Note: the PDK is modified. The flow below ran on IHP SG13G2 with a modified .lib file, in which the cells' delays, pin capacitances and power were randomly rescaled. The results are therefore not those of the original IHP SG13G2. The other PDK files (.lef, .gds, wire RC) are unchanged.

<file path="src/rtl/hud_digits_renderer.sv">
// HUD digit renderer: per-frame BCD snapshot, 8x16 glyphs scaled 2x.
// Two-stage pixel pipeline into the VGA object mux.
`timescale 1ns/1ps
module hud_digits_renderer #(
    parameter int SCORE_X = 16,
    parameter int SPEED_X = 128,
    parameter int FUEL_X  = 224,
    parameter int TOP_Y   = 8
) (
    input  logic        clk,
    input  logic        resetN,
    input  logic        startOfFrame,
    input  logic        onesec,
    input  logic [10:0] pixelX,
    input  logic [10:0] pixelY,
    input  logic [3:0]  scoreMMsb,
    input  logic [3:0]  scoreMLsb,
    input  logic [3:0]  scoreLMsb,
    input  logic [4:0]  scoreLLsb,
    input  logic [3:0]  speedMsb,
    input  logic [3:0]  speedMidb,
    input  logic [3:0]  speedLsb,
    input  logic [3:0]  fuelMsb,
    input  logic [3:0]  fuelLsb,
    input  logic        fuel_zero,
    input  logic        win,
    output logic        drawingRequest,
    output logic [7:0]  RGBout
);

    typedef enum logic {IDLE = 1'b0, ACTIVE = 1'b1} state_t;

    localparam logic [4:0]  BLANK  = 5'h1F;
    localparam logic [7:0]  C_WHT  = 8'hFF;
    localparam logic [7:0]  C_RED  = 8'hE0;
    localparam logic [7:0]  C_WIN  = 8'hFC;

    localparam logic [10:0] L_SX  = 11'(SCORE_X);
    localparam logic [10:0] L_SXE = 11'(SCORE_X + 64);
    localparam logic [10:0] L_PX  = 11'(SPEED_X);
    localparam logic [10:0] L_PXE = 11'(SPEED_X + 48);
    localparam logic [10:0] L_FX  = 11'(FUEL_X);
    localparam logic [10:0] L_FXE = 11'(FUEL_X + 32);
    localparam logic [10:0] L_Y   = 11'(TOP_Y);
    localparam logic [10:0] L_YE  = 11'(TOP_Y + 32);

    // Glyph rows packed MSB-first: row 0 in bits [127:120], bit 7 = left column.
    function automatic logic glyph_bit(
        input logic [4:0] d,
        input logic [3:0] row,
        input logic [2:0] col
    );
        logic [127:0] g;
        logic [6:0]   k;
        g = '0;
        case (d)
            5'd0: g = 128'h0000_3C66_666E_7666_6666_6666_663C_0000;
            5'd1: g = 128'h0000_1838_7818_1818_1818_1818_187E_0000;
            5'd2: g = 128'h0000_3C66_6606_0C18_3060_6066_7E7E_0000;
            5'd3: g = 128'h0000_3C66_0606_1C06_0606_0666_663C_0000;
            5'd4: g = 128'h0000_0C1C_3C6C_CCCC_FE0C_0C0C_0C1E_0000;
            5'd5: g = 128'h0000_7E60_6060_7C06_0606_0666_663C_0000;
            5'd6: g = 128'h0000_3C66_6060_7C66_6666_6666_663C_0000;
            5'd7: g = 128'h0000_7E66_0606_0C18_1818_1818_1818_0000;
            5'd8: g = 128'h0000_3C66_6666_3C66_6666_6666_663C_0000;
            5'd9: g = 128'h0000_3C66_6666_663E_0606_0606_663C_0000;
            default: g = '0;
        endcase
        k = ~{row, col};
        return g[k];
    endfunction

    state_t      r_state;
    state_t      w_state_nxt;

    logic [3:0]  r_sc0, r_sc1, r_sc2;
    logic [4:0]  r_sc3;
    logic [3:0]  r_sp0, r_sp1, r_sp2;
    logic [3:0]  r_fu0, r_fu1;
    logic        r_fz, r_win;
    logic        r_blink;

    logic        r_hit;
    logic [4:0]  r_dig;
    logic [3:0]  r_row;
    logic [2:0]  r_col;
    logic [7:0]  r_rgb;

    logic        w_yin, w_hs, w_hp, w_hf;
    logic [1:0]  w_sidx, w_pidx;
    logic        w_fidx;
    logic [2:0]  w_scol, w_pcol, w_fcol;
    logic [3:0]  w_row;
    logic        w_low;
    logic        w_bs0, w_bs1, w_bs2;
    logic        w_bp0, w_bp1;
    logic        w_hit;
    logic [4:0]  w_dig;
    logic [2:0]  w_col;
    logic [7:0]  w_rgb;
    logic        w_on;

    assign w_yin  = (pixelY >= L_Y) && (pixelY < L_YE);
    assign w_hs   = w_yin && (pixelX >= L_SX) && (pixelX < L_SXE);
    assign w_hp   = w_yin && (pixelX >= L_PX) && (pixelX < L_PXE);
    assign w_hf   = w_yin && (pixelX >= L_FX) && (pixelX < L_FXE);

    assign w_sidx = 2'((pixelX - L_SX) >> 4);
    assign w_pidx = 2'((pixelX - L_PX) >> 4);
    assign w_fidx = 1'((pixelX - L_FX) >> 4);
    assign w_scol = 3'((pixelX - L_SX) >> 1);
    assign w_pcol = 3'((pixelX - L_PX) >> 1);
    assign w_fcol = 3'((pixelX - L_FX) >> 1);
    assign w_row  = 4'((pixelY - L_Y) >> 1);

    assign w_low  = (r_fu0 < 4'd2) && !r_fz;

    // Leading zeros: blank while this and all higher digits are zero.
    assign w_bs0  = (r_sc0 == 4'd0);
    assign w_bs1  = w_bs0 && (r_sc1 == 4'd0);
    assign w_bs2  = w_bs1 && (r_sc2 == 4'd0);
    assign w_bp0  = (r_sp0 == 4'd0);
    assign w_bp1  = w_bp0 && (r_sp1 == 4'd0);

    // Frame-state register.
    always_ff @(posedge clk or negedge resetN) begin
        if (!resetN) r_state <= IDLE;
        else         r_state <= w_state_nxt;
    end

    // Leave IDLE on the first frame start, then stay active.
    always_comb begin
        w_state_nxt = r_state;
        unique case (r_state)
            IDLE:    if (startOfFrame) w_state_nxt = ACTIVE;
            ACTIVE:  w_state_nxt = ACTIVE;
            default: w_state_nxt = IDLE;
        endcase
    end

    // Shadow copy of the digits, taken once per frame.
    always_ff @(posedge clk or negedge resetN) begin
        if (!resetN) begin
            r_sc0 <= '0; r_sc1 <= '0; r_sc2 <= '0; r_sc3 <= '0;
            r_sp0 <= '0; r_sp1 <= '0; r_sp2 <= '0;
            r_fu0 <= '0; r_fu1 <= '0;
            r_fz  <= 1'b0;
            r_win <= 1'b0;
        end else if (startOfFrame) begin
            r_sc0 <= scoreMMsb; r_sc1 <= scoreMLsb;
            r_sc2 <= scoreLMsb; r_sc3 <= scoreLLsb;
            r_sp0 <= speedMsb;  r_sp1 <= speedMidb;
            r_sp2 <= speedLsb;
            r_fu0 <= fuelMsb;   r_fu1 <= fuelLsb;
            r_fz  <= fuel_zero;
            r_win <= win;
        end
    end

    // Low-fuel blink phase: toggles each second, parked visible otherwise.
    always_ff @(posedge clk or negedge resetN) begin
        if (!resetN)     r_blink <= 1'b1;
        else if (!w_low) r_blink <= 1'b1;
        else if (onesec) r_blink <= ~r_blink;
    end

    // Field decode: pick digit, column and colour for this pixel.
    always_comb begin
        w_hit = 1'b0;
        w_dig = BLANK;
        w_col = 3'd0;
        w_rgb = C_WHT;
        unique case (1'b1)
            w_hs: begin
                w_hit = 1'b1;
                w_col = w_scol;
                unique case (w_sidx)
                    2'd0: w_dig = w_bs0 ? BLANK : {1'b0, r_sc0};
                    2'd1: w_dig = w_bs1 ? BLANK : {1'b0, r_sc1};
                    2'd2: w_dig = w_bs2 ? BLANK : {1'b0, r_sc2};
                    default: w_dig = r_sc3;
                endcase
            end
            w_hp: begin
                w_hit = 1'b1;
                w_col = w_pcol;
                unique case (w_pidx)
                    2'd0: w_dig = w_bp0 ? BLANK : {1'b0, r_sp0};
                    2'd1: w_dig = w_bp1 ? BLANK : {1'b0, r_sp1};
                    2'd2: w_dig = {1'b0, r_sp2};
                    default: w_dig = BLANK;
                endcase
            end
            w_hf: begin
                w_hit = r_blink;
                w_col = w_fcol;
                w_dig = w_fidx ? {1'b0, r_fu1} : {1'b0, r_fu0};
                if (w_low || r_fz) w_rgb = C_RED;
            end
            default: w_hit = 1'b0;
        endcase
        if (r_win) w_rgb = C_WIN;
    end

    // Stage 1: register the decoded pixel context.
    always_ff @(posedge clk or negedge resetN) begin
        if (!resetN) begin
            r_hit <= 1'b0;
            r_dig <= BLANK;
            r_row <= '0;
            r_col <= '0;
            r_rgb <= '0;
        end else begin
            r_hit <= w_hit;
            r_dig <= w_dig;
            r_row <= w_row;
            r_col <= w_col;
            r_rgb <= w_rgb;
        end
    end

    assign w_on = r_hit && (r_state == ACTIVE) &&
                  glyph_bit(r_dig, r_row, r_col);

    // Stage 2: glyph lookup into the mux outputs.
    always_ff @(posedge clk or negedge resetN) begin
        if (!resetN) begin
            drawingRequest <= 1'b0;
            RGBout         <= 8'h00;
        end else begin
            drawingRequest <= w_on;
            RGBout         <= w_on ? r_rgb : 8'h00;
        end
    end

endmodule

</file>
<file path="config.mk">
export PLATFORM = ihp-sg13g2
export DESIGN_NAME = hud_digits_renderer
export DESIGN_NICKNAME = d
export VERILOG_FILES = /design/src/rtl/hud_digits_renderer.sv
export SDC_FILE = /design/constraint.sdc
export NUM_CORES = 1
export LEC_CHECK = 0
export BUFFER_PORTS_ARGS = -buffer_cell sg13g2_buf_1
export CORE_MARGIN = 24
export CORE_UTILIZATION = 35
export DETAILED_ROUTE_END_ITERATION = 10
export LIB_FILES = /design/modified/sg13g2_stdcell_typ_1p20V_25C.lib
export REMOVE_ABC_BUFFERS = 1
export SYNTH_ARGS = -nofsm -noshare
export SYNTH_HDL_FRONTEND = slang
export SYNTH_SLANG_ARGS = --single-unit
</file>
<file path="constraint.sdc">
create_clock -name clk -period 3.54 [get_ports clk]
set_clock_uncertainty 0.05 [all_clocks]
set_input_delay 0.708 -clock clk [delete_from_list [all_inputs] [get_ports clk]]
set_output_delay 0.708 -clock clk [all_outputs]
set_load 0.01 [all_outputs]
</file>
<file path="ihp-sg13g2_excerpts/config.mk">
# Some lines of ihp-sg13g2/config.mk
# A value set with ?= is a default, which the design's own settings replace.
export DONT_USE_CELLS += \
sg13g2_lgcp_1 \
sg13g2_sighold \
sg13g2_slgcp_1 \
sg13g2_dfrbp_2
export IO_PLACER_V ?= Metal2
export IO_PLACER_H ?= Metal3
export MIN_ROUTING_LAYER    ?= Metal2
export MAX_ROUTING_LAYER    ?= Metal5
</file>
<file path="ihp-sg13g2_excerpts/tech.lef">
# Some lines of ihp-sg13g2/lef/sg13g2_tech.lef
LAYER Metal1
  TYPE ROUTING ;
  DIRECTION HORIZONTAL ;
  PITCH 0.42 ;
  WIDTH 0.16 ;
END Metal1
LAYER Metal2
  TYPE ROUTING ;
  DIRECTION VERTICAL ;
  PITCH 0.48 ;
  WIDTH 0.20 ;
END Metal2
LAYER Metal3
  TYPE ROUTING ;
  DIRECTION HORIZONTAL ;
  PITCH 0.42 ;
  WIDTH 0.20 ;
END Metal3
LAYER Metal4
  TYPE ROUTING ;
  DIRECTION VERTICAL ;
  PITCH 0.48 ;
  WIDTH 0.20 ;
END Metal4
LAYER Metal5
  TYPE ROUTING ;
  DIRECTION HORIZONTAL ;
  PITCH 0.42 ;
  WIDTH 0.20 ;
END Metal5
# Some lines of ihp-sg13g2/lef/sg13g2_stdcell.lef
SITE CoreSite
  CLASS CORE ;
  SIZE 0.48 BY 3.78 ;
END CoreSite
</file>
<file path="ihp-sg13g2_excerpts/setRC.tcl">
# Some lines of ihp-sg13g2/setRC.tcl
# kohm/um and pF/um, for estimates until the routed wires are extracted.
set_layer_rc -layer Metal2 -resistance 2.53519E-03 -capacitance 1.69121E-04
set_layer_rc -layer Metal3 -resistance 1.54329E-03 -capacitance 1.82832E-04
set_layer_rc -layer Metal4 -resistance 6.31424E-04 -capacitance 1.66454E-04
set_layer_rc -layer Metal5 -resistance 6.84051E-04 -capacitance 8.57431E-05
set_wire_rc -signal -resistance 2.07259E-03 -capacitance 1.73072E-04
set_wire_rc -clock -resistance 2.48603E-03 -capacitance 1.44812E-04
</file>
<file path="ihp-sg13g2_excerpts/modified/cells.lib">
/* modified .lib (not the original values) */
/* An excerpt, not the whole library; the values are the modified ones that the flow read. Cells:
   for some kinds of gate, the type with the most total area after synthesis of the first run. It
   also covers part of the worst setup path after layout of the first run. Delay tables are given
   for some arcs of that path, cut to the rows and columns near its slews and loads. Where several
   tables fit an arc's edges, the slowest sets its delay; tables that set no delay on this path are
   left out. The other tables are samples, cut to their first index points. Other cells, attributes
   and tables are omitted. */
/* /design/modified/sg13g2_stdcell_typ_1p20V_25C.lib (modified) */
library (sg13g2_stdcell_typ_1p20V_25C) {
  delay_model : table_lookup;
  capacitive_load_unit (1,pf);
  leakage_power_unit : "1pW";
  time_unit : "1ns";
  voltage_unit : "1V";
  input_threshold_pct_fall : 50;
  input_threshold_pct_rise : 50;
  nom_voltage : 1.2;
  output_threshold_pct_fall : 50;
  output_threshold_pct_rise : 50;
  slew_lower_threshold_pct_fall : 20;
  slew_lower_threshold_pct_rise : 20;
  slew_upper_threshold_pct_fall : 80;
  slew_upper_threshold_pct_rise : 80;
  power_lut_template (POWER_7x7ds1) {
    variable_1 : input_transition_time;
    variable_2 : total_output_net_capacitance;
  }
  lu_table_template (TIMING_DELAY_7x7ds1) {
    variable_1 : input_net_transition;
    variable_2 : total_output_net_capacitance;
  }
  power_lut_template (passive_POWER_7x1ds1) {
    variable_1 : input_transition_time;
  }
  cell (sg13g2_a21oi_1) {
    area : 9.072;
    cell_leakage_power : 77.8444;
    pin (Y) {
      direction : "output";
      function : "!((A1*A2)+B1)";
    }
    pin (A1) {
      direction : "input";
      capacitance : 0.00295364;
      rise_capacitance : 0.0029262;
      fall_capacitance : 0.00298108;
    }
    pin (A2) {
      direction : "input";
      capacitance : 0.0029885;
      rise_capacitance : 0.0030339;
      fall_capacitance : 0.0029431;
    }
    pin (B1) {
      direction : "input";
      capacitance : 0.00282072;
      rise_capacitance : 0.00288982;
      fall_capacitance : 0.00275163;
    }
  }
  cell (sg13g2_a221oi_1) {
    area : 14.5152;
    pin (Y) {
      direction : "output";
      function : "!((A1*A2)+(B1*B2)+C1)";
      timing () {
        related_pin : "A2";
        timing_sense : negative_unate;
        timing_type : combinational;
        when : "(A1 * B1 * !B2 * !C1)";
        cell_rise (TIMING_DELAY_7x7ds1) {
          index_1 ("0.0966, 0.174");
          index_2 ("0.001, 0.0234");
          values ( \
            "0.218865, 0.51421", \
            "0.249091, 0.548636" \
          );
        }
      }
    }
    pin (A1) {
      direction : "input";
      capacitance : 0.00290722;
      rise_capacitance : 0.00288242;
      fall_capacitance : 0.00293201;
    }
    pin (A2) {
      direction : "input";
      capacitance : 0.00294242;
      rise_capacitance : 0.00298974;
      fall_capacitance : 0.00289511;
    }
    pin (B1) {
      direction : "input";
      capacitance : 0.00286604;
      rise_capacitance : 0.00285789;
      fall_capacitance : 0.00287419;
    }
    pin (B2) {
      direction : "input";
      capacitance : 0.00296018;
      rise_capacitance : 0.00302354;
      fall_capacitance : 0.00289682;
    }
    pin (C1) {
      direction : "input";
      capacitance : 0.00279878;
      rise_capacitance : 0.0028747;
      fall_capacitance : 0.00272286;
    }
  }
  cell (sg13g2_and2_1) {
    area : 9.072;
    cell_leakage_power : 105.96;
    pin (X) {
      direction : "output";
      function : "(A*B)";
      timing () {
        related_pin : "A";
        timing_sense : positive_unate;
        timing_type : combinational;
        cell_rise (TIMING_DELAY_7x7ds1) {
          index_1 ("0.0186, 0.0966");
          index_2 ("0.001, 0.0234, 0.039");
          values ( \
            "0.0722643, 0.147239, 0.194876", \
            "0.107351, 0.183387, 0.23094" \
          );
        }
      }
    }
    pin (A) {
      direction : "input";
      capacitance : 0.00261884;
      rise_capacitance : 0.0026207;
      fall_capacitance : 0.00261696;
    }
    pin (B) {
      direction : "input";
      capacitance : 0.0026122;
      rise_capacitance : 0.00266718;
      fall_capacitance : 0.00255722;
    }
  }
  cell (sg13g2_buf_1) {
    area : 7.2576;
    pin (X) {
      direction : "output";
      function : "A";
      timing () {
        related_pin : "A";
        timing_sense : positive_unate;
        timing_type : combinational;
        cell_rise (TIMING_DELAY_7x7ds1) {
          index_1 ("0.174, 0.3294");
          index_2 ("0.0234, 0.039");
          values ( \
            "0.264707, 0.332232", \
            "0.314191, 0.381588" \
          );
        }
      }
    }
    pin (A) {
      direction : "input";
      capacitance : 0.00165227;
      rise_capacitance : 0.00167369;
      fall_capacitance : 0.00163086;
    }
  }
  cell (sg13g2_buf_8) {
    area : 23.5872;
    cell_leakage_power : 519.518;
    pin (X) {
      direction : "output";
      function : "A";
    }
    pin (A) {
      direction : "input";
      capacitance : 0.00625302;
      rise_capacitance : 0.00635746;
      fall_capacitance : 0.00614859;
    }
  }
  cell (sg13g2_dfrbpq_1) {
    area : 48.9888;
    cell_leakage_power : 556.462;
    pin (Q) {
      direction : "output";
      function : "IQ";
      timing () {
        related_pin : "CLK";
        timing_sense : non_unate;
        timing_type : rising_edge;
        cell_rise (TIMING_DELAY_7x7ds1) {
          index_1 ("0.0186, 0.0966");
          index_2 ("0.0234, 0.039");
          values ( \
            "0.345627, 0.4132", \
            "0.405135, 0.472889" \
          );
        }
      }
    }
    pin (CLK) {
      direction : "input";
      capacitance : 0.00243732;
      rise_capacitance : 0.00261303;
      fall_capacitance : 0.00223232;
      internal_power () {
        rise_power (passive_POWER_7x1ds1) {
          index_1 ("0.0186, 0.0966");
          values ( \
            "0.0128143, 0.0123662" \
          );
        }
      }
    }
    pin (D) {
      direction : "input";
      capacitance : 0.00124927;
      rise_capacitance : 0.00124039;
      fall_capacitance : 0.00125815;
    }
    pin (RESET_B) {
      direction : "input";
      capacitance : 0.00447626;
      rise_capacitance : 0.004485;
      fall_capacitance : 0.00446897;
    }
    ff (IQ,IQN) {
      clear : "RESET_B'";
      clocked_on : "CLK";
      next_state : "D";
    }
  }
  cell (sg13g2_inv_1) {
    area : 5.4432;
    cell_leakage_power : 39.692;
    pin (Y) {
      direction : "output";
      function : "!(A)";
      timing () {
        related_pin : "A";
        timing_sense : negative_unate;
        timing_type : combinational;
        cell_rise (TIMING_DELAY_7x7ds1) {
          index_1 ("0.0186, 0.0966, 0.174");
          index_2 ("0.001, 0.0234");
          values ( \
            "0.0318753, 0.13159", \
            "0.0617418, 0.197437", \
            "0.0766619, 0.249597" \
          );
        }
      }
    }
    pin (A) {
      direction : "input";
      capacitance : 0.00243733;
      rise_capacitance : 0.00248132;
      fall_capacitance : 0.00239335;
    }
  }
  cell (sg13g2_mux2_1) {
    area : 18.144;
    cell_leakage_power : 177.364;
    pin (X) {
      direction : "output";
      function : "(!S*A0)+(S*A1)";
      timing () {
        related_pin : "A0";
        timing_sense : positive_unate;
        timing_type : combinational;
        cell_rise (TIMING_DELAY_7x7ds1) {
          index_1 ("0.0186, 0.0966");
          index_2 ("0.001, 0.0234");
          values ( \
            "0.087094, 0.164946", \
            "0.126244, 0.204463" \
          );
        }
      }
      internal_power () {
        related_pin : "S";
        rise_power (POWER_7x7ds1) {
          index_1 ("0.0186, 0.0966, 0.174");
          index_2 ("0.001, 0.0234");
          values ( \
            "0.0108014, 0.0112543", \
            "0.0106927, 0.0111226", \
            "0.0106555, 0.0110012" \
          );
        }
      }
    }
    pin (A0) {
      direction : "input";
      capacitance : 0.00197419;
      rise_capacitance : 0.00200434;
      fall_capacitance : 0.00194404;
    }
    pin (A1) {
      direction : "input";
      capacitance : 0.00204807;
      rise_capacitance : 0.0020781;
      fall_capacitance : 0.00201805;
    }
    pin (S) {
      direction : "input";
      capacitance : 0.00358572;
      rise_capacitance : 0.00361858;
      fall_capacitance : 0.00355286;
    }
  }
  cell (sg13g2_nand2_1) {
    area : 7.2576;
    cell_leakage_power : 60.9342;
    pin (Y) {
      direction : "output";
      function : "!(A*B)";
    }
    pin (A) {
      direction : "input";
      capacitance : 0.00245304;
      rise_capacitance : 0.00248849;
      fall_capacitance : 0.00241759;
    }
    pin (B) {
      direction : "input";
      capacitance : 0.0025314;
      rise_capacitance : 0.00263163;
      fall_capacitance : 0.00243117;
    }
  }
  cell (sg13g2_nand3b_1) {
    area : 12.7008;
    pin (Y) {
      direction : "output";
      function : "!(!A_N*B*C)";
      timing () {
        related_pin : "A_N";
        timing_sense : positive_unate;
        timing_type : combinational;
        cell_rise (TIMING_DELAY_7x7ds1) {
          index_1 ("0.174, 0.3294");
          index_2 ("0.001, 0.0234");
          values ( \
            "0.117254, 0.187518", \
            "0.149592, 0.221536" \
          );
        }
      }
    }
    pin (A_N) {
      direction : "input";
      capacitance : 0.00188918;
      rise_capacitance : 0.00191464;
      fall_capacitance : 0.0018637;
    }
    pin (B) {
      direction : "input";
      capacitance : 0.00252713;
      rise_capacitance : 0.00261697;
      fall_capacitance : 0.00243727;
    }
    pin (C) {
      direction : "input";
      capacitance : 0.00254136;
      rise_capacitance : 0.00264448;
      fall_capacitance : 0.00243825;
    }
  }
  cell (sg13g2_nor2_1) {
    area : 7.2576;
    cell_leakage_power : 53.9003;
    pin (Y) {
      direction : "output";
      function : "!(A+B)";
      timing () {
        related_pin : "A";
        timing_sense : negative_unate;
        timing_type : combinational;
        cell_rise (TIMING_DELAY_7x7ds1) {
          index_1 ("0.0186, 0.0966, 0.174");
          index_2 ("0.001, 0.0234");
          values ( \
            "0.0515959, 0.212688", \
            "0.080701, 0.250969", \
            "0.0965156, 0.284371" \
          );
        }
      }
    }
    pin (A) {
      direction : "input";
      capacitance : 0.00234132;
      rise_capacitance : 0.00231938;
      fall_capacitance : 0.00236327;
    }
    pin (B) {
      direction : "input";
      capacitance : 0.00224768;
      rise_capacitance : 0.00230443;
      fall_capacitance : 0.00219091;
    }
  }
  cell (sg13g2_o21ai_1) {
    area : 9.072;
    cell_leakage_power : 92.4472;
    pin (Y) {
      direction : "output";
      function : "!((A1+A2)*B1)";
      timing () {
        related_pin : "B1";
        timing_sense : negative_unate;
        timing_type : combinational;
        when : "(!A1 * A2)";
        cell_fall (TIMING_DELAY_7x7ds1) {
          index_1 ("0.0186, 0.0966");
          index_2 ("0.001, 0.0234");
          values ( \
            "0.048852, 0.200674", \
            "0.0821099, 0.263848" \
          );
        }
      }
      internal_power () {
        related_pin : "B1";
        rise_power (POWER_7x7ds1) {
          index_1 ("0.0186, 0.0966, 0.174");
          index_2 ("0.001, 0.0234, 0.039");
          values ( \
            "0.00141543, 0.00184466, 0.00183829", \
            "0.00128725, 0.0016474, 0.00167997", \
            "0.00141118, 0.0015265, 0.00164046" \
          );
        }
      }
    }
    pin (A1) {
      direction : "input";
      capacitance : 0.00313554;
      rise_capacitance : 0.00322169;
      fall_capacitance : 0.0030494;
    }
    pin (A2) {
      direction : "input";
      capacitance : 0.00310676;
      rise_capacitance : 0.00328061;
      fall_capacitance : 0.0029329;
    }
    pin (B1) {
      direction : "input";
      capacitance : 0.00298496;
      rise_capacitance : 0.00306865;
      fall_capacitance : 0.00290127;
    }
  }
  cell (sg13g2_or2_1) {
    area : 9.072;
    cell_leakage_power : 112.597;
    pin (X) {
      direction : "output";
      function : "(A+B)";
    }
    pin (A) {
      direction : "input";
      capacitance : 0.00195031;
      rise_capacitance : 0.00194285;
      fall_capacitance : 0.00195777;
    }
    pin (B) {
      direction : "input";
      capacitance : 0.00181472;
      rise_capacitance : 0.00185568;
      fall_capacitance : 0.00177376;
    }
  }
  cell (sg13g2_or3_1) {
    area : 12.7008;
    pin (X) {
      direction : "output";
      function : "(A+B+C)";
      timing () {
        related_pin : "B";
        timing_sense : positive_unate;
        timing_type : combinational;
        cell_fall (TIMING_DELAY_7x7ds1) {
          index_1 ("0.0186, 0.0966, 0.174");
          index_2 ("0.001, 0.0234");
          values ( \
            "0.199847, 0.316827", \
            "0.243784, 0.361182", \
            "0.276384, 0.396249" \
          );
        }
      }
    }
    pin (A) {
      direction : "input";
      capacitance : 0.00204944;
      rise_capacitance : 0.0020578;
      fall_capacitance : 0.00204109;
    }
    pin (B) {
      direction : "input";
      capacitance : 0.00199683;
      rise_capacitance : 0.00202586;
      fall_capacitance : 0.0019678;
    }
    pin (C) {
      direction : "input";
      capacitance : 0.00189843;
      rise_capacitance : 0.00197452;
      fall_capacitance : 0.00182236;
    }
  }
  cell (sg13g2_tiehi) {
    area : 7.2576;
    cell_leakage_power : 37.743;
    pin (L_HI) {
      direction : "output";
      function : "1";
    }
  }
  cell (sg13g2_xnor2_1) {
    area : 14.5152;
    cell_leakage_power : 264.883;
    pin (Y) {
      direction : "output";
      function : "!(A^B)";
      timing () {
        related_pin : "A";
        timing_sense : non_unate;
        timing_type : combinational;
        cell_rise (TIMING_DELAY_7x7ds1) {
          index_1 ("0.0186, 0.0966");
          index_2 ("0.001, 0.0234, 0.039");
          values ( \
            "0.0625555, 0.214377, 0.317799", \
            "0.0942285, 0.25137, 0.355211" \
          );
        }
      }
    }
    pin (A) {
      direction : "input";
      capacitance : 0.00556557;
      rise_capacitance : 0.00559843;
      fall_capacitance : 0.00553271;
    }
    pin (B) {
      direction : "input";
      capacitance : 0.00503743;
      rise_capacitance : 0.00505851;
      fall_capacitance : 0.00501634;
    }
  }
}
</file>
The following results are with the modified .lib, not the original.
== After elaboration in Yosys (flattened, before gate mapping) ==
Memory sizes are Yosys's and may differ from the RTL's.
Cells that the tools add are included.

* Magnitude comparators: 10
* Reduce and logical (&&, ||, !) cells: 23
* Mux-type cells: 22
* Equal/unequal tests: 5
* Bitwise operators: 3
* $add $sub $neg: 4

{| class="wikitable"
|+ Operators by type and width
! kind !! number
|-
| two-way mux 128 bit || 1
|-
| case mux 5 bit (3 select lines) || 3
|-
| two-way mux 5 bit || 7
|-
| >= comparator 11 x 8 -> 1 bit, second input constant || 2
|-
| logical NOT 4 bit || 5
|-
| two-way mux 8 bit || 2
|-
| logical AND 1 bit || 13
|-
| >= comparator 11 x 4 -> 1 bit, second input constant || 1
|-
| >= comparator 11 x 5 -> 1 bit, second input constant || 1
|-
| less-than comparator 11 x 6 -> 1 bit, second input constant || 1
|-
| less-than comparator 11 x 7 -> 1 bit, second input constant || 1
|-
| less-than comparator 11 x 8 -> 1 bit, second input constant || 1
|-
| less-than comparator 11 x 9 -> 1 bit, second input constant || 1
|-
| case mux 3 bit (3 select lines) || 1
|-
| less-than comparator 7 x 8 -> 1 bit, second input constant || 1
|-
| binary-select mux 1 bit (select 7 bit) || 1
|-
| inverter 7 bit || 1
|-
| subtractor 6 x 1 -> 6 bit, second input constant || 1
|-
| subtractor 6 x 5 -> 6 bit, second input constant || 1
|-
| subtractor 5 x 1 -> 5 bit, second input constant || 1
|-
| subtractor 5 x 4 -> 5 bit, second input constant || 1
|-
| == test 2 x 1 -> 1 bit, second input constant || 2
|-
| == test 2 bit, second input constant || 2
|-
| logical NOT 2 bit || 2
|-
| 9 further kinds || 14
|}

* Memories: 1
* Output and inout bits: 9
* Register bits after elaboration: 71
* Logic and storage cells: 88
* ROM bits: 1200
* Input port bits: 65

{| class="wikitable"
|+ Memory list
! memory !! depth !! bits a word !! rd ports !! clocked after Yosys merged registers in !! wr ports !! RTL line !! RTL
|-
| (name not given) || 16 || 75 || 1 || 0 || 0 || 56 || <nowiki>case (d)</nowiki>
|}

== Logic depth before layout (Yosys ltp) ==
Gate-level depths: netlist of the first run.

* Depth in word-level cells: 6
* Mapped depth: 10
* Mapped depth without buffers: 7

== Worst setup path before layout of the first run ==
No wires, ideal clock.

* Path type: input -> register
* Start: input pixelX[5]
* End: register r_dig[0]
* Data arrival time: 1.894 ns
* Slack: 1.409 ns
* Cell stages on the path: 8
* Path buffers: 1
* Setup time: 0.187 ns
* Path through: buf_1 nor2_1 xnor2_1 nand2_1 a21oi_1 inv_1 a21oi_1 and3_1

* Longest elaborated chain between the ends: 4
* Elaborated cells between the ends (all ways): 23
* Classes of those cells: add/sub: 2; order compare: 6; eq/ne: 4; mux: 3; reduce/logical: 8

{| class="wikitable"
|+ RTL lines
! element !! RTL line !! RTL
|-
| from (decl) || 14 || <nowiki>input logic [10:0] pixelX,</nowiki>
|-
| subtractor 6 x 1 -> 6 bit, or another cell as far along || n/a ||
|-
| == test 2 bit, or another cell as far along || 187 || <nowiki>unique case (w_pidx)</nowiki>
|-
| case mux 5 bit (3 select lines), or another cell as far along || 187 ||
|-
| case mux 5 bit (3 select lines) (*) || 173 || <nowiki>unique case (1'b1)</nowiki>
|-
| to (signal assigned) || 215 || <nowiki>r_dig <= w_dig;</nowiki>
|-
| to (decl) || 84 || <nowiki>logic [4:0] r_dig;</nowiki>
|}

Every way passes the cells marked *; elsewhere a longest branch is shown, timed or not.
A chain may end at the register's enable or synchronous reset.

== Worst setup path after layout of the first run ==
* Start: register r_dig[1]
* End: register RGBout[1]

* Longest elaborated chain between the ends: 6

{| class="wikitable"
|+ RTL lines
! element !! RTL line !! RTL
|-
| memory (16 x 75 bit) || n/a ||
|-
| two-way mux 128 bit || 56 ||
|-
| binary-select mux 1 bit (select 7 bit) || 70 || <nowiki>return g[k];</nowiki>
|-
| two-way mux 1 bit (implied by the code) || 70 ||
|-
| logical AND 1 bit || 222 || <nowiki>assign w_on = r_hit && (r_state == ACTIVE) &&</nowiki>
|-
| two-way mux 8 bit || 232 || <nowiki>RGBout <= w_on ? r_rgb : 8'h00;</nowiki>
|-
| to (signal assigned) || 232 ||
|-
| to (decl) || 28 || <nowiki>output logic [7:0] RGBout</nowiki>
|}

Every way passes these cells. The select of a mux whose other input is x is not followed.

== Cells and area after synthesis of the first run, for the excerpt's cell types ==
{| class="wikitable"
|+ Instances and area
! cell type !! number !! area of all instances (um^2)
|-
| dfrbpq_1 || 61 || 2988.3
|-
| mux2_1 || 44 || 798.3
|-
| o21ai_1 || 43 || 390.1
|-
| buf_8 || 12 || 283.0
|-
| nor2_1 || 39 || 283.0
|-
| a21oi_1 || 24 || 217.7
|-
| a221oi_1 || 14 || 203.2
|-
| nand2_1 || 28 || 203.2
|-
| and2_1 || 19 || 172.4
|-
| buf_1 || 22 || 159.7
|-
| inv_1 || 17 || 92.5
|-
| xnor2_1 || 5 || 72.6
|-
| nand3b_1 || 5 || 63.5
|-
| or2_1 || 6 || 54.4
|-
| or3_1 || 4 || 50.8
|-
| tiehi || 1 || 7.3
|-
| types not in the excerpt (19) || 124 || 1452.9
|-
| all cells || 468 || 7493.1
|}

== Worst setup path after layout of the first run, arc by arc ==
With extracted wires. A load is pins plus wire; the timer also models wire resistance, so a delay can differ from the table's value at that load.

* Path type: register -> register
* Launch clock arrival: 0.4163 ns

{| class="wikitable"
|+ Arcs
! cell type !! arc !! edge in and out !! wire delay to the input (ns) !! input transition (ns) !! load capacitance (pF) !! cell delay (ns) !! output arrival (ns)
|-
| dfrbpq_1 || CLK to Q || rise to rise || 0.0000 || 0.0414 || 0.0279 || 0.3822 || 0.7986
|-
| buf_1 || A to X || rise to rise || 0.0003 || 0.1852 || 0.0381 || 0.3318 || 1.1307
|-
| buf_1 || A to X || rise to rise || 0.0004 || 0.2496 || 0.0344 || 0.3361 || 1.4672
|-
| nand3b_1 || A_N to Y || rise to rise || 0.0004 || 0.2271 || 0.0075 || 0.1489 || 1.6165
|-
| o21ai_1 || B1 to Y || rise to fall || 0.0001 || 0.0783 || 0.0044 || 0.1004 || 1.7170
|-
| a221oi_1 || A2 to Y || fall to rise || 0.0000 || 0.1020 || 0.0063 || 0.2912 || 2.0083
|-
| o21ai_1 || A1 to Y || rise to fall || 0.0001 || 0.2361 || 0.0107 || 0.2454 || 2.2538
|-
| or3_1 || B to X || fall to fall || 0.0002 || 0.1632 || 0.0040 || 0.2879 || 2.5419
|-
| a22oi_1 || B2 to Y || fall to rise || 0.0000 || 0.0597 || 0.0158 || 0.2257 || 2.7676
|-
| a221oi_1 || A2 to Y || rise to fall || 0.0001 || 0.2431 || 0.0046 || 0.2173 || 2.9850
|}

* Data arrival time: 2.9851 ns
* Required time: 3.6576 ns
* Slack: 0.6725 ns

The following results are with the modified .lib, not the original.
==> results of run 1 <==
## path summary, 6_finish.rpt
path,from,endpoint,slack (ns),cells after the start
setup reg to reg,r_dig[1]$_DFF_PN1_,RGBout[1]$_DFF_PN0_,0.67,9
setup / recovery,r_dig[1]$_DFF_PN1_,RGBout[1]$_DFF_PN0_,0.67,9
min in group asynchronous,resetN,r_fu1[2]$_DFFE_PN0P_,0.67,1
hold reg to reg,r_rgb[6]$_DFF_PN0_,RGBout[6]$_DFF_PN0_,0.36,2
max in group asynchronous,resetN,r_sp2[1]$_DFFE_PN0P_,1.82,4
hold / removal,r_rgb[6]$_DFF_PN0_,RGBout[6]$_DFF_PN0_,0.36,2
## metal layers
metal   up-vias  GRT usage, %
Metal2     1731          15.0
Metal4        4         0.120
Metal1     1889             -
Metal5        -             0
Metal3      187          9.39
## critical path, cell delays in order, from the launching register on
cell	delay (ns)
dfrbpq_1	0.38
buf_1	0.33
buf_1	0.34
nand3b_1	0.15
o21ai_1	0.10
a221oi_1	0.29
o21ai_1	0.25
or3_1	0.29
a22oi_1	0.23
a221oi_1	0.22
## final cells by class
type	instances	area [um^2]	share of cell area (%)
Clock buffer	17	749	8.80
Tie cell	1	7.26	0.0852
Inverter	19	107	1.26
Timing Repair Buffer	119	871	10.2
Multi-Input combinational cell	339	3780	44.4
Clock inverter	3	16.3	0.192
Sequential cell	61	2990	35.1
## where the power goes
group          switching (mW)  total (mW)  internal [mW]
Clock                   0.206       0.752          0.545
Sequential             0.0199        1.14           1.12
Combinational          0.0417       0.109         0.0669
Total                   0.268        2.00           1.73
## synthesized netlist by cell type (all sizes together) (10+ instances only)
| master | n | area (um^2) |
|---|---|---|
| o21ai | 43 | 390 |
| nor4 | 12 | 131 |
| nand4 | 17 | 185 |
| mux2 | 44 | 798 |
| a21oi | 25 | 232 |
| and2 | 19 | 172 |
| inv | 19 | 107 |
| a221oi | 14 | 203 |
| buf | 48 | 611 |
| nor2b | 10 | 90.7 |
| nand2b | 14 | 127 |
| nand3 | 10 | 90.7 |
| a22oi | 11 | 119 |
| nor2 | 39 | 283 |
| nand2 | 29 | 214 |
| dfrbpq | 61 | 2990 |
## through the flow
step | utilization (%) | total power [mW]
2_1_floorplan | - | 1.21
3_3_place_gp | 37.0 | 1.26
3_5_place_dp | 37.0 | 1.26
4_1_cts | 40.6 | 2.02
5_1_grt | 40.6 | 2.06
6_report | 40.6 | 2.00
## kinds of logic (layout without fill, tap and decap cells)
group / count (synthesis) / count (layout) / share of synthesized area, %
other: 1 / 1 / 0.0969
xor gates and xnor gates: 9 / 9 / 1.74
DFF: 61 / 61 / 39.9
buffers and inverters: 67 / 158 / 9.59
and+or+nand+nor: 182 / 182 / 22.2
AOI/OAI and AO/OA: 100 / 100 / 13.8
muxes: 48 / 48 / 12.7
==> impl_metrics.ini, run 1 <==
[synth]
netlist_instances = 468
synth.distinct_cells = 35
yosys_warnings = 1
synth-seq-cells = 61
seq_area_frac_synth_pct = 39.9
syn_area_per_cell_um2 = 16.0
syn_area_um2 = 7490
synth_top_flop_cell = dfrbpq_1

[routing]
dr_wl_metal4_um = 1130
drt-wirelength-per-cell_um = 29.0
routed.top_layer = Metal5
routed_wl_um = 16200
metal2_length_um = 7970
dr_total_vias = 3811
viasPerCell = 6.82
dr.pass1.iters = 4
drtAntennaViolNets = 0
dr_wl_metal3_um = 7090
initialDrtViolationCount = 246
drcViolationCount = 0

[floorplan]
start_util_pct = 35.8
dieWidth_um = 194
fp.dieArea_um2 = 37800
rows = 38
die_y_um = 194
core_area_um2 = 21000
tap_cells = 0
num_io_pins = 74

[timing]
final.min_clock_period_ns = 2.87
setup_ws_ns = 0.673
whs_ns = 0.360
tightest_slew_ns = 0.364
fin_crit_sh_pct = 81.0
finalHoldViolCount = 0
rsz0062_at_grt = no
finalSetupViolations = 0
finalSetupTns_ns = 0
max_clock_freq_mhz = 349
slew_viol_final = 0
relSlewSlack_pct = 85.5
drv_fanout = 1

[clocking]
h-tree-depth = 4
cts-buffers-inserted = 17
cts_setup_buffers = 0
ctsHoldBuffers = 0
numClockSinks = 61
clk_latency_ns = 0.42
cts-resized-gates = 0
cts_tree = done
clkTransAtPathRegs_ns = 0.04
clock_path_buffers = 2
root_buffer = buf_8

[outcome]
violations = fanout limit
run_status = finished, violations left

[placed_design]
io_buffers = 71
placed_area_um2 = 7750
dp.cells = 539
place_hpwl_um = 13400
routabilityCongestion = 0.542
place_worst_setup_slack_ns = 0.739

[finish]
num-nets-final = 623
finalNonFillerCells = 559
largestRegisters = r_dig (5), r_sc3 (5)
final_area_um2 = 8520
num_antenna_cells = 0
syn_to_final_growth_pct = 13.7
drive_above_1_share_pct = 4.47
final_cell_mix = buf_1 (115), dfrbpq_1 (61), mux2_1 (44), o21ai_1 (43), nor2_1 (39)
layout_commonest_cell = buf_1
fillers = 1303

[setup_path]
critPathKind = reg2reg
required_ns = 3.66
worstPathMaxFanout = 8
cp-start-kind = flip-flop
critPathCaptureType = flip-flop
arrival_ns = 2.99

[global_route]
grt_overflow_total = 0
groute.usage.overall_pct = 5.97
grt_first_pass_wirelength_um = 25500
grt_pass1_vias = 3892
antenna_found_initial = 0
grt_max_degree = 17

[worst_hold_path]
hp-class = reg2reg

[pwr]
power_density_nw_per_um2 = 235
ir_drop_v = 0.00178
p_leak_nw = 557

[flow_run]
cap_violations = 0
(Power assumes the default switching activity.)
==> inputs of run 2 (changes only) <==
--- a/config.mk
+++ b/config.mk
@@ -5,6 +5,7 @@
 export SDC_FILE = /design/constraint.sdc
 export NUM_CORES = 1
 export LEC_CHECK = 0
+export ABC_AREA = 1
 export BUFFER_PORTS_ARGS = -buffer_cell sg13g2_buf_1
 export CORE_MARGIN = 24
 export CORE_UTILIZATION = 35
==> constraint.sdc (replaced) <==
create_clock -name clk -period 2.49 [get_ports clk]
set_clock_uncertainty 0.05 [all_clocks]
set_input_delay 0.498 -clock clk [delete_from_list [all_inputs] [get_ports clk]]
set_output_delay 0.498 -clock clk [all_outputs]
set_load 0.01 [all_outputs]
The following results are with the modified .lib, not the original.
==> impl_metrics.ini, run 2 <==
[floorplan]
core_area_um2 = 20300
rows = 37
num_io_pins = 74
start_util_pct = 36.5
fp.dieArea_um2 = 37500
die_y_um = 194
tap_cells = 0
dieWidth_um = 194

[timing]
fin_crit_sh_pct = 85.1
finalSetupViolations = 0
final.min_clock_period_ns = 2.12
rsz0062_at_grt = no
max_clock_freq_mhz = 472
tightest_slew_ns = 0.371
finalSetupTns_ns = 0
drv_fanout = 1
finalHoldViolCount = 0
relSlewSlack_pct = 85.2
slew_viol_final = 0

[synth]
syn_area_um2 = 7420
ys_top_cells_by_area = dfrbpq_1 (40%), nand2_1 (13%), nand2_2 (5.3%)
netlist_instances = 526
syn_area_per_cell_um2 = 14.1
synth_top_area_cell = dfrbpq_1
synth.distinct_cells = 35
yosys_warnings = 1
seq_area_frac_synth_pct = 40.3
synth_top_area_share_pct = 40.3
synth_top_flop_cell = dfrbpq_1
netlist_top_cells_count = nand2_1 (134), dfrbpq_1 (61), inv_1 (44)
synth-seq-cells = 61
yosysMostFrequentCell = nand2_1

[setup_path]
path_cells = buf_1 -> inv_1 -> nand2_2 -> nand2_2 -> nor2_2 -> o21ai_1 -> nand3_1 -> nand2_1 -> nand3_1 -> nand2_1 -> nand2_1 -> nand2_2 -> nor3_2
crit_buf_inv = 2
critPathCaptureType = flip-flop
required_ns = 2.65
cp-start-kind = flip-flop
critPathKind = reg2reg
worstPathMaxFanout = 7
critPathMaxStageDelay_ns = 0.40
slowest_stage = dfrbpq_1
crit_family = simple AND/OR/NAND/NOR gates
arrival_ns = 2.28

[clocking]
h-tree-depth = 4
numClockSinks = 61
cts_tree = done
clock_path_buffers = 2
cts-resized-gates = 0
cts-buffers-inserted = 17
clkTransAtPathRegs_ns = 0.04
ctsHoldBuffers = 0
cts_setup_buffers = 0
clk_latency_ns = 0.42
root_buffer = buf_8

[routing]
dr_total_vias = 3580
dr.pass1.iters = 4
initialDrtViolationCount = 185
drcViolationCount = 0
drtAntennaViolNets = 0
routed_wl_um = 14900
drt-wirelength-per-cell_um = 24.0
viasPerCell = 5.76

[flow_run]
cap_violations = 0

[global_route]
grt_use_metal2_pct = 14.7
grt_pass1_vias = 3761
antenna_found_initial = 0
grt_overflow_total = 0
grtUsagemetal4_pct = 0
grt_max_degree = 17
busiest_layer = Metal2
metal3_usage_pct = 8.33
grt_first_pass_wirelength_um = 23800
groute.usage.overall_pct = 5.57

[pwr]
intPower_mw = 2.44
p_comb_share_pct = 5.3
ir_drop_v = 0.00464
seqPwrFrac_pct = 57.1
power_density_nw_per_um2 = 333
netSwitchingPower_mw = 0.386
p_leak_nw = 532
power_frac_clock_pct = 37.6
swShare_pct = 13.7

[finish]
fillers = 1273
drive_above_1_share_pct = 16.6
syn_to_final_growth_pct = 14.4
largestRegisters = r_dig (5), r_sc3 (5)
layout_commonest_cell = nand2_1
num_antenna_cells = 0
utilization_pct = 41.7
multi_input_area_um2 = 3610
seq_area_um2 = 2990
num-nets-final = 686
final_cell_mix = nand2_1 (134), buf_1 (97), dfrbpq_1 (61), inv_1 (47), o21ai_1 (38)

[placed_design]
place_hpwl_um = 12400
io_buffers = 71
routabilityCongestion = 0.555

[worst_hold_path]
hp-class = in2reg

[outcome]
run_status = finished, violations left
violations = fanout limit
-- run 2: kinds of logic after synthesis --
group,synth area share [%]
muxes,4.89
DFF,40.3
buffers and inverters,10.9
xor gates and xnor gates,0.783
and+or+nand+nor,34.8
AOI/OAI and AO/OA,8.17
other,0.0978
-- run 2: path summary, 6_finish.rpt --
check,start,cells past startpoint,end,slack (ns)
min in group asynchronous,resetN,2,r_sp1[3]$_DFFE_PN0P_,0.75
min reg2reg,r_win$_DFFE_PN0P_,1,r_rgb[1]$_DFF_PN0_,0.34
max,r_dig[2]$_DFF_PN1_,13,RGBout[1]$_DFF_PN0_,0.37
min,pixelY[2],1,r_row[1]$_DFF_PN0_,0.15
max reg2reg,r_dig[2]$_DFF_PN1_,13,RGBout[1]$_DFF_PN0_,0.37
max in group asynchronous,resetN,3,r_sp1[2]$_DFFE_PN0P_,1.16
-- run 2: cell type report --
cell class	instances	area share [%]
tie	1	0.0855
clock inverter	3	0.192
inverter	57	4.28
timing repair buffer	102	8.83
multi-input combinational	381	42.6
clock buffer	17	8.83
sequential	61	35.2
-- run 2: per-layer routing --
layer	routed length, um	share of wire, %	up-vias
Metal5	12	0.080	-
Metal4	478	3.2	2
Metal3	6330	42	76
Metal2	8120	54	1581
Metal1	-	-	1921
-- run 2: power by group through the flow --
stage	Combinational, mW	Sequential (mW)	Clock (mW)
2_1_floorplan	0.0848	1.63	0
3_3_place_gp	0.146	1.63	0
4_1_cts	0.151	1.62	1.08
3_5_place_dp	0.149	1.63	0
6_report	0.150	1.61	1.06
5_1_grt	0.170	1.62	1.13
-- run 2: worst reg2reg max path, stage delays in order (launching register included) --
cell	delay, ns
dfrbpq_1	0.40
buf_1	0.25
inv_1	0.18
nand2_2	0.08
nand2_2	0.06
nor2_2	0.11
o21ai_1	0.20
nand3_1	0.12
nand2_1	0.08
nand3_1	0.06
nand2_1	0.05
nand2_1	0.04
nand2_2	0.09
nor3_2	0.13
-- run 2: per-stage QoR --
step           std cells  hold slack (ns)  power [mW]  area [um^2]  setup slack [ns]
6_report             622            0.152        2.83         8490             0.370
5_1_grt              622            0.125        2.91         8490             0.196
3_3_place_gp         602            0.314        1.78         7720             0.383
3_5_place_dp         602            0.329        1.78         7720             0.353
2_1_floorplan        500            0.305        1.71         6970             0.637
4_1_cts              622            0.134        2.85         8490             0.400
==> inputs of run 3 (changes only) <==
--- a/config.mk
+++ b/config.mk
@@ -6,7 +6,7 @@
 export NUM_CORES = 1
 export LEC_CHECK = 0
 export ABC_AREA = 1
-export BUFFER_PORTS_ARGS = -buffer_cell sg13g2_buf_1
+export BUFFER_PORTS_ARGS = -buffer_cell sg13g2_buf_2
 export CORE_MARGIN = 24
 export CORE_UTILIZATION = 35
 export DETAILED_ROUTE_END_ITERATION = 10
The following results are with the modified .lib, not the original.
==> impl_metrics.ini, run 3 (synthesized netlist as in run 2, its figures left out) <==
[outcome]
run_status = finished, violations left
violations = fanout limit

[global_route]
grt_pass1_vias = 3622
grt_first_pass_wirelength_um = 23100
grt_overflow_total = 0
groute.usage.overall_pct = 5.45
antenna_found_initial = 0
grt_max_degree = 17

[finish]
seq_area_um2 = 2990
multi_input_area_um2 = 3610
num_antenna_cells = 0
num-nets-final = 686
fillers = 1248
largestRegisters = r_dig (5), r_sc3 (5)
drive_above_1_share_pct = 27.3
final_cell_mix = nand2_1 (134), buf_2 (72), dfrbpq_1 (61), inv_1 (47), o21ai_1 (38)
syn_to_final_growth_pct = 16.0
layout_commonest_cell = nand2_1
finalNonFillerCells = 622

[placed_design]
dp.cells = 602
io_buffers = 71
routabilityCongestion = 0.552
place_hpwl_um = 12100

[setup_path]
cp-start-kind = flip-flop
worstPathMaxFanout = 8
critPathCaptureType = flip-flop
arrival_ns = 2.20
critPathKind = reg2reg
required_ns = 2.66

[clocking]
root_buffer = buf_8
clock_path_buffers = 2
cts-resized-gates = 0
clk_latency_ns = 0.42
clkTransAtPathRegs_ns = 0.04
numClockSinks = 61
cts_setup_buffers = 0
h-tree-depth = 4
cts-buffers-inserted = 17
cts_tree = done
ctsHoldBuffers = 0

[floorplan]
fp.dieArea_um2 = 37500
rows = 37
tap_cells = 0
num_io_pins = 74
core_area_um2 = 20300
die_y_um = 194
start_util_pct = 36.5
dieWidth_um = 194

[routing]
dr_wl_metal4_um = 509
initialDrtViolationCount = 241
routed_wl_um = 14700
viasPerCell = 5.68
drtAntennaViolNets = 0
drt-wirelength-per-cell_um = 23.6
metal2_length_um = 7860
dr.pass1.iters = 4
dr_total_vias = 3533
drcViolationCount = 0
dr_wl_metal3_um = 6300

[pwr]
ir_drop_v = 0.00402
power_density_nw_per_um2 = 329
p_leak_nw = 533

[timing]
max_clock_freq_mhz = 493
slew_viol_final = 0
drv_fanout = 1
finalHoldViolCount = 0
relSlewSlack_pct = 86.3
finalSetupViolations = 0
rsz0062_at_grt = no
finalSetupTns_ns = 0
final.min_clock_period_ns = 2.03
fin_crit_sh_pct = 81.5
tightest_slew_ns = 0.345

[flow_run]
cap_violations = 0

[worst_hold_path]
hp-class = in2reg
## run 3: path summary, 6_finish.rpt
check	startpoint	endpoint	slack (ns)	cells after the start
max	r_dig[0]$_DFF_PN1_	RGBout[6]$_DFF_PN0_	0.46	16
min	pixelY[2]	r_row[1]$_DFF_PN0_	0.16	1
max reg2reg	r_dig[0]$_DFF_PN1_	RGBout[6]$_DFF_PN0_	0.46	16
min reg2reg	r_win$_DFFE_PN0P_	r_rgb[1]$_DFF_PN0_	0.33	1
max in group asynchronous	resetN	r_sc2[0]$_DFFE_PN0P_	1.25	3
min in group asynchronous	resetN	r_fu0[1]$_DFFE_PN0P_	0.38	1
## run 3: power by group
part	internal (mW)	total [mW]	switching (mW)
Sequential	1.59	1.61	0.0199
Clock	0.775	1.06	0.288
Combinational	0.0803	0.155	0.0751
Total	2.45	2.83	0.383
## run 3: cell type report
type	count	share of cell area [%]
Clock buffer	17	8.71
Timing Repair Buffer	102	10.1
Multi-Input combinational cell	381	42.0
Clock inverter	3	0.190
Tie cell	1	0.0843
Inverter	57	4.22
Sequential cell	61	34.7
## run 3: per-stage QoR
stage / power, mW / util (%) / hold slack, ns / setup WS (ns) / cell area, um^2
after floorplan: 1.71 / - / 0.305 / 0.637 / 6970
after global placement: 1.79 / 38.6 / 0.315 / 0.329 / 7840
after detailed placement: 1.79 / 38.6 / 0.317 / 0.322 / 7840
after CTS: 2.85 / 42.3 / 0.146 / 0.445 / 8610
after global routing: 2.92 / 42.3 / 0.123 / 0.250 / 8610
final: 2.83 / 42.3 / 0.162 / 0.460 / 8610
## run 3: worst max-delay path, stage by stage (launching register included)
cell and delay, ns:
dfrbpq_1 0.49, nand2_2 0.25, inv_4 0.09, nand2_1 0.12, nand3_1 0.06, nand2_1 0.06, nand2_1 0.05, nand2b_1 0.06
nand2_1 0.07, nand2_1 0.06, nand2_1 0.06, nand2_1 0.05, nand3_1 0.05, nand2_1 0.05, nand2_1 0.05, nand2_2 0.09
nor3_2 0.12
## run 3: metal layers
metal   share of wire, %  vias to the layer above  track usage [%]
Metal3                43                       85             8.32
Metal2                54                     1533             14.1
Metal4               3.5                        0                0
Metal1                 -                     1915                -
Metal5                 0                        -                0
